File: src/rtl/qam_demod_pkg.sv
// Shared widths, symbol codes and small arithmetic helpers for the QPSK demodulator.
// Accumulator width covers 128 full-scale products, so sums never wrap.
package qam_demod_pkg;

    localparam int SAMPLE_W   = 9;
    localparam int PHASE_W    = 7;
    localparam int SYMBOL_LEN = 128;
    localparam int PROD_W     = 18;
    localparam int ACC_W      = PROD_W + PHASE_W;
    localparam int ENERGY_W   = ACC_W + 1;

    localparam logic [PHASE_W-1:0] PHASE_FIRST = '0;
    localparam logic [PHASE_W-1:0] PHASE_LAST  = PHASE_W'(SYMBOL_LEN - 1);

    // Symbol codes named by the signs of the I and Q correlations.
    localparam logic [1:0] SYM_PI_NQ = 2'b00;
    localparam logic [1:0] SYM_PI_PQ = 2'b01;
    localparam logic [1:0] SYM_NI_PQ = 2'b11;
    localparam logic [1:0] SYM_NI_NQ = 2'b10;

    function automatic logic [ACC_W-1:0] abs_acc(input logic signed [ACC_W-1:0] v);
        return v[ACC_W-1] ? ACC_W'(-v) : ACC_W'(v);
    endfunction

    // A zero Q correlation falls on the negative-Q side.
    function automatic logic [1:0] decide_symbol(input logic signed [ACC_W-1:0] i_sum,
                                                 input logic signed [ACC_W-1:0] q_sum);
        logic neg_i;
        logic pos_q;
        neg_i = i_sum[ACC_W-1];
        pos_q = (q_sum > 0);
        if (!neg_i && !pos_q)
            return SYM_PI_NQ;
        else if (!neg_i && pos_q)
            return SYM_PI_PQ;
        else if (neg_i && pos_q)
            return SYM_NI_PQ;
        else
            return SYM_NI_NQ;
    endfunction

endpackage

File: src/rtl/qam_correlator.sv
// One correlator arm: registered sample x reference product feeding a load/accumulate register.
// sum_o is the running total including the product currently held in the pipeline.
module qam_correlator
    import qam_demod_pkg::*;
(
    input  logic                clk,
    input  logic                reset,
    input  logic [SAMPLE_W-1:0] sample_i,
    input  logic [SAMPLE_W-1:0] ref_i,
    input  logic                first_i,
    input  logic                clear_i,
    output logic [ACC_W-1:0]    sum_o
);

    logic signed [PROD_W-1:0] prod_d;
    logic signed [PROD_W-1:0] prod_q;
    logic signed [ACC_W-1:0]  prod_ext;
    logic signed [ACC_W-1:0]  sum;
    logic signed [ACC_W-1:0]  acc_d;
    logic signed [ACC_W-1:0]  acc_q;

    assign prod_d   = PROD_W'($signed(sample_i)) * PROD_W'($signed(ref_i));
    assign prod_ext = {{(ACC_W - PROD_W){prod_q[PROD_W-1]}}, prod_q};

    // A first tag starts a fresh symbol by loading instead of adding.
    always_comb begin
        sum   = first_i ? prod_ext : (acc_q + prod_ext);
        acc_d = clear_i ? '0 : sum;
    end

    assign sum_o = sum;

    always_ff @(posedge clk or posedge reset) begin
        if (reset) begin
            prod_q <= '0;
            acc_q  <= '0;
        end else begin
            prod_q <= prod_d;
            acc_q  <= acc_d;
        end
    end

endmodule

File: src/rtl/qam_demod.sv
// Coherent QPSK demodulator: phase counter driving the sin/cos LUT, I/Q correlation over
// 128-sample symbols and a registered hard decision gated by a carrier-energy threshold.
module qam_demod
    import qam_demod_pkg::*;
#(
    parameter logic [ACC_W-1:0] THRESH = 25'd100000
) (
    input  logic                clk,
    input  logic                reset,
    input  logic                sync,
    input  logic [SAMPLE_W-1:0] demod_in,
    input  logic [SAMPLE_W-1:0] GetSin,
    input  logic [SAMPLE_W-1:0] GetCos,
    output logic [PHASE_W-1:0]  recv_read,
    output logic [1:0]          symbol_out,
    output logic                symbol_valid,
    output logic                carrier
);

    logic [PHASE_W-1:0] phase_d, phase_q;
    logic               armed_d, armed_q;
    logic               first_q, last_q, live_q, sync_q;
    logic               at_first, at_last;
    logic               acc_clear;

    logic [ACC_W-1:0]    i_sum, q_sum;
    logic [ENERGY_W-1:0] energy;
    logic                energy_hit;
    logic                decide;

    logic [1:0] symbol_d, symbol_q;
    logic       valid_d, valid_q;
    logic       carrier_d, carrier_q;

    assign at_first = (phase_q == PHASE_FIRST);
    assign at_last  = (phase_q == PHASE_LAST);

    // armed tracks whether the current sample belongs to an aligned symbol; sync drops
    // alignment for later samples only, so the sample presented with sync stays live.
    always_comb begin
        phase_d = sync ? PHASE_FIRST : phase_q + 1'b1;
        armed_d = sync ? 1'b0 : (armed_q | at_first);
    end

    always_ff @(posedge clk or posedge reset) begin
        if (reset) begin
            phase_q <= '0;
            armed_q <= 1'b0;
            first_q <= 1'b0;
            last_q  <= 1'b0;
            live_q  <= 1'b0;
            sync_q  <= 1'b0;
        end else begin
            phase_q <= phase_d;
            armed_q <= armed_d;
            first_q <= at_first;
            last_q  <= at_last;
            live_q  <= armed_q | at_first;
            sync_q  <= sync;
        end
    end

    // Partial sums are discarded once the realigning sample has been consumed.
    assign acc_clear = sync_q | ~live_q;

    qam_correlator u_corr_i (
        .clk      (clk),
        .reset    (reset),
        .sample_i (demod_in),
        .ref_i    (GetCos),
        .first_i  (first_q),
        .clear_i  (acc_clear),
        .sum_o    (i_sum)
    );

    qam_correlator u_corr_q (
        .clk      (clk),
        .reset    (reset),
        .sample_i (demod_in),
        .ref_i    (GetSin),
        .first_i  (first_q),
        .clear_i  (acc_clear),
        .sum_o    (q_sum)
    );

    assign energy     = {1'b0, abs_acc(i_sum)} + {1'b0, abs_acc(q_sum)};
    assign energy_hit = (energy >= {1'b0, THRESH});
    assign decide     = last_q & live_q;

    always_comb begin
        symbol_d  = symbol_q;
        valid_d   = 1'b0;
        carrier_d = carrier_q;
        if (decide) begin
            carrier_d = energy_hit;
            if (energy_hit) begin
                valid_d  = 1'b1;
                symbol_d = decide_symbol(i_sum, q_sum);
            end
        end
    end

    always_ff @(posedge clk or posedge reset) begin
        if (reset) begin
            symbol_q  <= '0;
            valid_q   <= 1'b0;
            carrier_q <= 1'b0;
        end else begin
            symbol_q  <= symbol_d;
            valid_q   <= valid_d;
            carrier_q <= carrier_d;
        end
    end

    assign recv_read    = phase_q;
    assign symbol_out   = symbol_q;
    assign symbol_valid = valid_q;
    assign carrier      = carrier_q;

endmodule

File: config.mk
export PLATFORM = asap7
export DESIGN_NAME = qam_demod
export DESIGN_NICKNAME = d
export VERILOG_FILES = /design/src/rtl/qam_demod_pkg.sv /design/src/rtl/qam_correlator.sv /design/src/rtl/qam_demod.sv
export SDC_FILE = /design/constraint.sdc
export NUM_CORES = 1
export LEC_CHECK = 0
export ABC_CLOCK_PERIOD_IN_PS = 745
export BUFFER_PORTS_ARGS = -buffer_cell BUFx2_ASAP7_75t_R
export CAP_MARGIN = 20
export CORE_MARGIN = 1
export CORE_UTILIZATION = 59
export CORNER = TC
export DETAILED_ROUTE_END_ITERATION = 12
export GPL_TIMING_DRIVEN = 0
export PLACE_DENSITY = 0.91
export SLEW_MARGIN = 20
export SYNTH_ARGS = -nofsm -noshare
export SYNTH_HDL_FRONTEND = slang
export SYNTH_SLANG_ARGS = --single-unit
File: constraint.sdc
# times in ps, capacitances in fF
create_clock -name clk -period 745 [get_ports clk]
set_input_delay 37.25 -clock clk [delete_from_list [all_inputs] [get_ports clk]]
set_output_delay 37.25 -clock clk [all_outputs]
set_load 10 [all_outputs]
==> results of run 1 <==
[kinds of logic after synthesis]
family | Yosys count
flops | 102
fa+ha+maj | 190
other cells | 1
xor+xnor | 265
buf+inv | 403
compound gates | 484
simple gates | 946
[how the worst min path moves through the flow]
stage          from                to  depth (start not counted)
6_report       sync  sync_q$_DFF_PP0_                          3
4_1_cts        sync  sync_q$_DFF_PP0_                          3
2_1_floorplan  sync  sync_q$_DFF_PP0_                          0
3_5_place_dp   sync  sync_q$_DFF_PP0_                          1
3_3_place_gp   sync  sync_q$_DFF_PP0_                          1
5_1_grt        sync  sync_q$_DFF_PP0_                          3
[metal layers]
metal | global-route usage (%) | wire, um
M7 | 0 | 0
M6 | 0 | 3
M5 | 2.577 | 177
M4 | 2.542 | 845
M3 | 32.79 | 3994
M2 | 28.75 | 2048
[through the flow]
stage | cells | hold slack (ps)
after floorplan | 2492 | 26.87
after global placement | 2688 | 44.45
after detailed placement | 2690 | 44.90
after CTS | 2797 | 7.312
after global routing | 2831 | 4.203
final | 2831 | 7.384
[state kept, by name, indices dropped and copies added (netlist names)]
| name | count |
|---|---|
| u_corr_q.prod_q | 18 |
| armed_q | 1 |
| recv_read | 7 |
| u_corr_i.prod_q | 18 |
| symbol_valid | 1 |
| live_q | 1 |
| first_q | 1 |
| symbol_out | 2 |
| sync_q | 1 |
| u_corr_q.acc_q | 25 |
| carrier | 1 |
| last_q | 1 |
| u_corr_i.acc_q | 25 |
[worst max-delay path: stages (launching register included)]
cell and delay, ps:
DFFASRHQNx1_ASAP7_75t_R 74, BUFx3_ASAP7_75t_R 28, OA211x2_ASAP7_75t_R 37, AOI211x1_ASAP7_75t_R 51, AO211x2_ASAP7_75t_R 60, AOI221x1_ASAP7_75t_R 23
OR4x1_ASAP7_75t_R 54, AND2x2_ASAP7_75t_R 36, NAND3x1_ASAP7_75t_R 28, AND2x2_ASAP7_75t_R 28, XNOR2x2_ASAP7_75t_R 45, XOR2x2_ASAP7_75t_R 48
BUFx3_ASAP7_75t_R 24, AND4x1_ASAP7_75t_R 33, NAND2x1_ASAP7_75t_R 19, NAND3x1_ASAP7_75t_R 22, XNOR2x2_ASAP7_75t_R 42, OR4x1_ASAP7_75t_R 39
OA211x2_ASAP7_75t_R 37, AOI21x1_ASAP7_75t_R 21, OA21x2_ASAP7_75t_R 28
[area by class of cell]
type	count	share of cell area [%]
buffer	117	3.732
clock inverter	7	0.5935
clock buffer	9	0.4856
inverter	277	3.804
tie	102	1.376
tap	162	1.457
sequential	102	11.92
multi-input combinational	1885	71.40
timing repair buffer	170	5.233
[placed cells by master (no fill, tap or decap), drive strengths merged, types with 30 or more instances in the layout]
cell,count
AND2,302
BUF,296
INV,280
XNOR2,168
FA,133
NAND2,131
AO21,109
DFFASRHQN,102
TIEHI,102
XOR2,97
AND3,95
OR3,86
NOR2,84
OR2,65
OA21,63
AND4,58
MAJ,57
OA211,46
OR4,42
AOI21,41
AOI211,30
OAI21,30
[what timing repair did]
item | CTS | global route
setup endpoints to repair | 11 | 11
gates resized for setup | 83 | 16
setup buffers | 90 | 38
endpoints found under the hold margin | 17 | 0
pin swaps | 93 | 47
hold buffers | 4 | 0
gates cloned | 2 | 0
==> reports/qor.log, run 1 <==
INFO  placed_design  dpl-instance-area=305.3um^2
INFO  hold_path      timing.hold.worst.class=input pin to flop
INFO  yosys          fraction_of_synthesized_cell_area_taken_by_the_top_area_cell_type=13.32%
INFO  route          drt_pre_antenna_iters=7
INFO  yosys          post_synth_fa_ha_maj_area_fraction=11.93%
INFO  route          wl_per_cell=2.497um
INFO  yosys          synthesis.yosys.warnings=1
INFO  route          dr_total_vias=23390
INFO  yosys          synth_async_sr_flop_share=100.0%
INFO  yosys          postSynthRegisterBits=102
INFO  placed_design  hpwl=5130um
INFO  yosys          dominantRegCellSynth=DFFASRHQNx1_ASAP7_75t_R
INFO  final_layout   nets=2827
INFO  clocking       clkSlewWorstSetupHoldPaths=26ps
INFO  flow_run       cap_viol_max_count=0
INFO  setup_path     end_of_the_worst_register_to_register_path=symbol_out[1]$_DFFE_PP0P_
INFO  setup_path     crit_arrival=846ps
INFO  final_layout   fin_area=324.3um^2
INFO  setup_path     critPathCapture=symbol_out[1]$_DFFE_PP0P_
INFO  global_routing grt_first_pass_wirelength=10680um
INFO  route          vias_per_cell=8.263
INFO  timing         post-route-worst-setup-slack=-56.21ps
INFO  yosys          synth_top_cells_by_area=DFFASRHQNx1_ASAP7_75t_R 13%, FAx1_ASAP7_75t_R 9.4%, XNOR2x2_ASAP7_75t_R 9.2%
INFO  timing         fin_crit=801.2ps
INFO  placed_design  gp_congestion=0.6186
INFO  route          drc=0
INFO  yosys          simple_gate_share_of_the_synthesized_area=30.66%
INFO  timing         final_max_slew_viol_count=0
INFO  yosys          synth-xor-area-share=14.65%
INFO  clocking       clock_buffer_count_from_cts=9
INFO  run_status     failed_checks=setup timing
INFO  setup_path     setup.worst_path.start=u_corr_i.prod_q[1]$_DFF_PP0_
INFO  die            die_height=24.18um
INFO  placed_design  dp_worst_setup_slack=-139.1ps
INFO  global_routing grt_pass1_vias=21430
INFO  clocking       htree_levels=3
INFO  setup_path     reg2reg_depth=20
INFO  final_layout   utilization_after_layout=66.97%
INFO  timing         clock-skew-final=6.301ps
INFO  timing         final.setup.tns=-327.2ps
INFO  final_layout   fraction_of_final_layout_cells_with_drive_strength_greater_than_1=45.41%
INFO  final_layout   diodes=0
INFO  clocking       cts.sink_count=102
INFO  timing         fmaxAchievable=1248MHz
INFO  final_layout   nFillCells=1926
INFO  global_routing grt_total_ovfl=0
INFO  final_layout   sequential_standard_cell_area=38.67um^2
INFO  clocking       clock_tree.buffer_depth=2
INFO  run_status     outcome=finished with violations
INFO  clocking       cts_tree=built
INFO  route          drt_iter0_drc=597
INFO  timing         worst_slew_margin_rel=58.67%
INFO  global_routing grt_start_max_net_pins=50
INFO  yosys          synth_compound_area_share=21.74%
INFO  die            area_of_the_core=484.2um^2
INFO  yosys          synthesis.instances=2391
INFO  yosys          ys_seq_area_share=13.32%
INFO  route          postRouteWirelength=7069um
INFO  yosys          largest_family_of_logic_cells_by_synthesized_area=simple AND/OR/NAND/NOR gates
INFO  setup_path     rrSetupSlack=-56ps
INFO  die            floorplan.io_pins=41
INFO  clocking       worstSkewPairLatency=63ps
INFO  global_routing grt_util_all_layers=13.89%
INFO  die            initial_core_util=59.94%
INFO  yosys          post-synth-top-count-cell=AND2x2_ASAP7_75t_R
INFO  final_layout   area_of_the_multi_input_gates=231.5um^2
INFO  yosys          syn_avg_cell_area=0.1214um^2
INFO  timing         setup_violating_endpoint_count_in_the_final_report=7
INFO  route          antenna_nets_post_route=0
INFO  yosys          synth.cells.most_frequent=301 x AND2x2_ASAP7_75t_R, 276 x INVx1_ASAP7_75t_R, 166 x XNOR2x2_ASAP7_75t_R, 133 x FAx1_ASAP7_75t_R, 129 x NAND2x1_ASAP7_75t_R
INFO  timing         rsz0062_at_grt=true
INFO  timing         finalCritPeriodShare=107.5%
INFO  yosys          synth_cell_type_count=52
INFO  timing         slew_at_the_pin_closest_to_its_max_slew_limit=132.3ps
INFO  timing         finalHoldViolations=0
INFO  setup_path     critical_path_peak_fanout=7
INFO  setup_path     start_kind=flop
INFO  clocking       ctsRootBufferMaster=BUFx8_ASAP7_75t_R
INFO  yosys          syn_area=290.2um^2
INFO  setup_path     cp.required=790ps
INFO  placed_design  number_of_buffers_inserted_by_port_buffering=34
INFO  die            floorplan.die.width=24.18um
INFO  setup_path     worst_r2r_startpoint=u_corr_i.prod_q[1]$_DFF_PP0_
INFO  setup_path     critical_path_class=flop to flop
INFO  setup_path     worstSetupEndpointType=flop
INFO  final_layout   flow.area_growth_from_synthesis=11.73%
INFO  yosys          synth.largest_area_cell=DFFASRHQNx1_ASAP7_75t_R
INFO  die            die-area=584.6um^2
INFO  die            placement_rows=81
Power of run 1 is left out: the tool's default activity adds up to more than one toggle a clock period on the data nets, which glitch-free logic cannot reach.
==> run 2: changes to the inputs <==
- ABC_CLOCK_PERIOD_IN_PS: 745 -> 680
- clock period: 745 -> 680 ps (I/O delays scaled with it)
==> reports/qor.log, run 2 (synthesized netlist as in run 1, its figures left out) <==
INFO  timing         final_max_slew_viol_count=0
INFO  setup_path     start_kind=input pin
INFO  global_routing grt_first_pass_wirelength=10580um
INFO  setup_path     critical_path_peak_fanout=8
INFO  timing         rsz0062_at_grt=true
INFO  run_status     outcome=finished with violations
INFO  clocking       htree_levels=3
INFO  setup_path     critical_path_class=input pin to flop
INFO  placed_design  dpl-instance-area=305.2um^2
INFO  die            initial_core_util=59.94%
INFO  setup_path     crit_path_max_incr_delay=79ps
INFO  placed_design  gp_congestion=0.6182
INFO  timing         fin_crit=814.5ps
INFO  final_layout   flow.area_growth_from_synthesis=11.25%
INFO  timing         finalHoldViolations=0
INFO  timing         worst_slew_margin_rel=55.42%
INFO  global_routing grt_start_max_net_pins=42
INFO  final_layout   area_of_the_multi_input_gates=231.5um^2
INFO  timing         finalCritPeriodShare=119.8%
INFO  flow_run       cap_viol_max_count=0
INFO  route          drt_iter0_drc=548
INFO  final_layout   final_common_cell=AND2x2_ASAP7_75t_R
INFO  final_layout   fin_area=322.9um^2
INFO  placed_design  hpwl=5104um
INFO  die            area_of_the_core=484.2um^2
INFO  clocking       cts_tree=built
INFO  die            die-area=584.6um^2
INFO  die            placement_rows=81
INFO  setup_path     rrSetupSlack=-118ps
INFO  setup_path     worstSetupEndpointType=flop
INFO  placed_design  dp.cells=2690
INFO  timing         clock-skew-final=5.136ps
INFO  global_routing grt_util_all_layers=13.69%
INFO  global_routing grt_pass1_vias=21690
INFO  route          drt_pre_antenna_iters=4
INFO  final_layout   nFillCells=1925
INFO  route          wl_per_cell=2.446um
INFO  route          postRouteWirelength=6928um
INFO  hold_path      timing.hold.worst.class=input pin to flop
INFO  die            floorplan.die.width=24.18um
INFO  final_layout   largestRegisters=u_corr_i.acc_q x25, u_corr_q.acc_q x25
INFO  final_layout   layout_common_cells=283 x AND2x2_ASAP7_75t_R, 271 x INVx1_ASAP7_75t_R, 166 x XNOR2x2_ASAP7_75t_R
INFO  clocking       clkSlewWorstSetupHoldPaths=23ps
INFO  final_layout   finalNonFillerCells=2832
INFO  run_status     failed_checks=setup timing
INFO  setup_path     slowest_stage=FAx1_ASAP7_75t_R
INFO  clocking       cts.sink_count=102
INFO  placed_design  number_of_buffers_inserted_by_port_buffering=34
INFO  clocking       clock_tree.buffer_depth=2
INFO  setup_path     cpMostUsedCell=OA21x2_ASAP7_75t_R
INFO  setup_path     crit_arrival=868ps
INFO  route          drc=0
INFO  final_layout   sequential_standard_cell_area=38.67um^2
INFO  clocking       clock_buffer_count_from_cts=9
INFO  die            die_height=24.18um
INFO  timing         post-route-worst-setup-slack=-134.5ps
INFO  die            floorplan.io_pins=41
INFO  route          dr_total_vias=23380
INFO  global_routing grt_total_ovfl=0
INFO  clocking       worstSkewPairLatency=61ps
INFO  clocking       ctsRootBufferMaster=BUFx8_ASAP7_75t_R
INFO  setup_path     cp.required=733ps
INFO  timing         slew_at_the_pin_closest_to_its_max_slew_limit=142.7ps
INFO  route          antenna_nets_post_route=0
INFO  timing         setup_violating_endpoint_count_in_the_final_report=12
INFO  route          vias_per_cell=8.255
INFO  final_layout   fraction_of_final_layout_cells_with_drive_strength_greater_than_1=45.36%
INFO  final_layout   diodes=0
INFO  final_layout   nets=2828
INFO  timing         fmaxAchievable=1228MHz
==> run 2: worst max-delay path, delay by kind of cell <==
family	cells	cell delay [ps]
adder cells (fa/ha/maj)	7	376
AND/OR/NAND/NOR	4	89
buffers and inverters	5	104
AO/OA/AOI/OAI	10	255
==> run 2: what timing repair did <==
action / CTS / global route
pin swaps: 89 / 71
endpoints found under the setup margin: 12 / 12
hold endpoints to repair: 22 / 0
setup buffers: 93 / 34
gates resized for setup: 59 / 16
hold buffers: 3 / 0
gates cloned: 0 / 1
==> run 2: per-stage QoR <==
step	util, %	TNS (ps)	hold slack, ps	setup WS [ps]
after floorplan	-	-811.4	23.62	-108.5
after global placement	62.89	-1623	41.23	-180.5
after detailed placement	63.03	-1852	41.61	-203.3
after CTS	65.87	-785.8	3.521	-111.6
after global routing	66.68	-1275	5.007	-145.8
final	66.68	-1082	9.388	-134.5
==> run 2: path summary, 6_finish.rpt <==
| path | depth (start not counted) | startpoint | end |
|---|---|---|---|
| max | 26 | demod_in[5] | u_corr_i.prod_q[17]$_DFF_PP0_ |
| min | 3 | sync | sync_q$_DFF_PP0_ |
| max reg2reg | 23 | u_corr_i.prod_q[1]$_DFF_PP0_ | symbol_out[0]$_DFFE_PP0P_ |
| min reg2reg | 1 | recv_read[6]$_DFF_PP0_ | last_q$_DFF_PP0_ |
| max in group asynchronous | 5 | reset | u_corr_q.acc_q[6]$_DFF_PP0_ |
| min in group asynchronous | 3 | reset | u_corr_i.prod_q[5]$_DFF_PP0_ |
==> run 2: layer usage <==
metal / part of all wire (%) / track usage [%] / vias to the layer above / wire, um
M7: 0 / 0 / - / 0
M4: 12 / 2.191 / 168 / 859
M2: 29 / 28.75 / 12910 / 2026
M1: - / - / 8342 / -
M3: 56 / 31.87 / 1958 / 3870
M5: 2.5 / 3.019 / 2 / 170
M6: 0.014 / 0 / 0 / 1
==> run 2: cell type report <==
class                   instances  share of cell area [%]
multi-input cells            1885                   71.70
flip-flops and latches        102                   11.98
repair buffers                166                   4.944
inverters                     277                   3.816
plain buffers                 122                   3.770
well taps                     162                   1.463
tie cells                     102                   1.382
clock buffers                   9                  0.4877
clock inverters                 7                  0.4651
Power of run 2 is left out for the same reason.
==> run 3: changes to the inputs <==
- SKIP_LAST_GASP: not set -> 1
==> reports/qor.log, run 3 (synthesized netlist as in run 1, its figures left out) <==
INFO  setup_path     critical_path_peak_fanout=5
INFO  timing         finalHoldViolations=0
INFO  flow_run       cap_viol_max_count=0
INFO  die            die-area=584.6um^2
INFO  run_status     failed_checks=setup timing
INFO  global_routing grt_total_ovfl=0
INFO  setup_path     start_kind=input pin
INFO  timing         slew_at_the_pin_closest_to_its_max_slew_limit=151.1ps
INFO  route          dr_total_vias=23530
INFO  route          drt_pre_antenna_iters=4
INFO  timing         fmaxAchievable=1237MHz
INFO  timing         worst_slew_margin_rel=52.78%
INFO  route          wl_per_cell=2.440um
INFO  route          drc=0
INFO  clocking       clock_tree.buffer_depth=2
INFO  die            placement_rows=81
INFO  setup_path     crit_arrival=862ps
INFO  die            area_of_the_core=484.2um^2
INFO  route          drt_iter0_drc=590
INFO  final_layout   utilization_after_layout=66.66%
INFO  clocking       worstSkewPairLatency=61ps
INFO  timing         post-route-worst-setup-slack=-128.6ps
INFO  die            floorplan.die.width=24.18um
INFO  global_routing grt_first_pass_wirelength=10660um
INFO  route          detail_route.wirelength.m2=2041um
INFO  route          vias_per_cell=8.309
INFO  route          wl_m3=3849um
INFO  timing         final.setup.tns=-1088ps
INFO  global_routing grt_start_max_net_pins=42
INFO  setup_path     rrSetupSlack=-120ps
INFO  clocking       clock_buffer_count_from_cts=9
INFO  placed_design  dp_worst_setup_slack=-203.3ps
INFO  die            floorplan.io_pins=41
INFO  route          dr_wl_m4=843um
INFO  setup_path     cpMostUsedCell=OA21x2_ASAP7_75t_R
INFO  final_layout   final_common_cell=AND2x2_ASAP7_75t_R
INFO  final_layout   nFillCells=1923
INFO  clocking       htree_levels=3
INFO  setup_path     cp.required=734ps
INFO  final_layout   nets=2828
INFO  die            die_height=24.18um
INFO  timing         clock-skew-final=5.280ps
INFO  final_layout   flow.area_growth_from_synthesis=11.21%
INFO  clocking       cts.sink_count=102
INFO  placed_design  number_of_buffers_inserted_by_port_buffering=34
INFO  global_routing grt_pass1_vias=21740
INFO  setup_path     slowest_stage=FAx1_ASAP7_75t_R
INFO  run_status     outcome=finished with violations
INFO  timing         finalCritPeriodShare=118.9%
INFO  final_layout   largestRegisters=u_corr_i.acc_q x25, u_corr_q.acc_q x25
INFO  die            initial_core_util=59.94%
INFO  final_layout   diodes=0
INFO  route          postRouteWirelength=6910um
INFO  clocking       cts_tree=built
INFO  final_layout   fraction_of_final_layout_cells_with_drive_strength_greater_than_1=45.32%
INFO  setup_path     crit_path_max_incr_delay=57ps
INFO  clocking       clkSlewWorstSetupHoldPaths=24ps
INFO  placed_design  hpwl=5104um
INFO  clocking       ctsRootBufferMaster=BUFx8_ASAP7_75t_R
INFO  timing         setup_violating_endpoint_count_in_the_final_report=12
INFO  final_layout   layout_common_cells=282 x AND2x2_ASAP7_75t_R, 271 x INVx1_ASAP7_75t_R, 166 x XNOR2x2_ASAP7_75t_R
INFO  global_routing grt_util_all_layers=13.81%
INFO  setup_path     worstSetupEndpointType=flop
INFO  setup_path     critical_path_class=input pin to flop
INFO  timing         rsz0062_at_grt=true
INFO  route          antenna_nets_post_route=0
INFO  timing         fin_crit=808.6ps
INFO  timing         final_max_slew_viol_count=0
INFO  placed_design  gp_congestion=0.6182
INFO  hold_path      timing.hold.worst.class=input pin to flop
[run 3: cell type report]
type                       instances  area (um^2)  area share (%)
tie                              102        4.461           1.382
inverter                         277        12.29           3.808
multi-input combinational       1885        231.4           71.70
sequential                       102        38.67           11.98
timing repair buffer             166        15.97           4.946
buffer                           122        12.17           3.772
clock buffer                       9        1.575          0.4878
clock inverter                     7        1.502          0.4652
tap                              162        4.724           1.463
[run 3: through the flow]
stage	hold WS, ps	cell area [um^2]	std cells
final	8.185	322.8	2832
after global routing	4.539	322.8	2832
after CTS	3.521	318.9	2799
after detailed placement	41.61	305.2	2690
after global placement	41.23	304.5	2688
after floorplan	23.62	297.3	2492
[run 3: final timing paths]
| kind | cells after the start | start | endpoint |
|---|---|---|---|
| max reg2reg | 23 | u_corr_i.prod_q[1]$_DFF_PP0_ | symbol_out[0]$_DFFE_PP0P_ |
| min | 3 | sync | sync_q$_DFF_PP0_ |
| min in group asynchronous | 3 | reset | u_corr_i.acc_q[5]$_DFF_PP0_ |
| max | 32 | demod_in[3] | u_corr_i.prod_q[17]$_DFF_PP0_ |
| min reg2reg | 1 | recv_read[6]$_DFF_PP0_ | last_q$_DFF_PP0_ |
| max in group asynchronous | 5 | reset | u_corr_q.acc_q[6]$_DFF_PP0_ |
[run 3: layer usage]
layer,share of wire [%],track usage (%)
M2,30,28.88
M4,12,2.198
M3,56,32.08
M6,0,0
M5,2.5,3.282
M7,0,0
[run 3: worst max-delay path: cells and delay by family]
kind / cells / cell delay [ps]
fa+ha+maj: 7 / 259
buf+inv: 8 / 173
simple gates: 6 / 114
compound gates: 11 / 272
[run 3: timing repair]
action / 4_1_cts / 5_1_grt
setup buffers: 93 / 34
gates resized for setup: 57 / 16
hold buffers: 3 / 0
pin swaps: 88 / 71
cloned: 0 / 1
endpoints found under the setup margin: 12 / 12
endpoints found under the hold margin: 22 / 0
Power of run 3 is left out for the same reason.
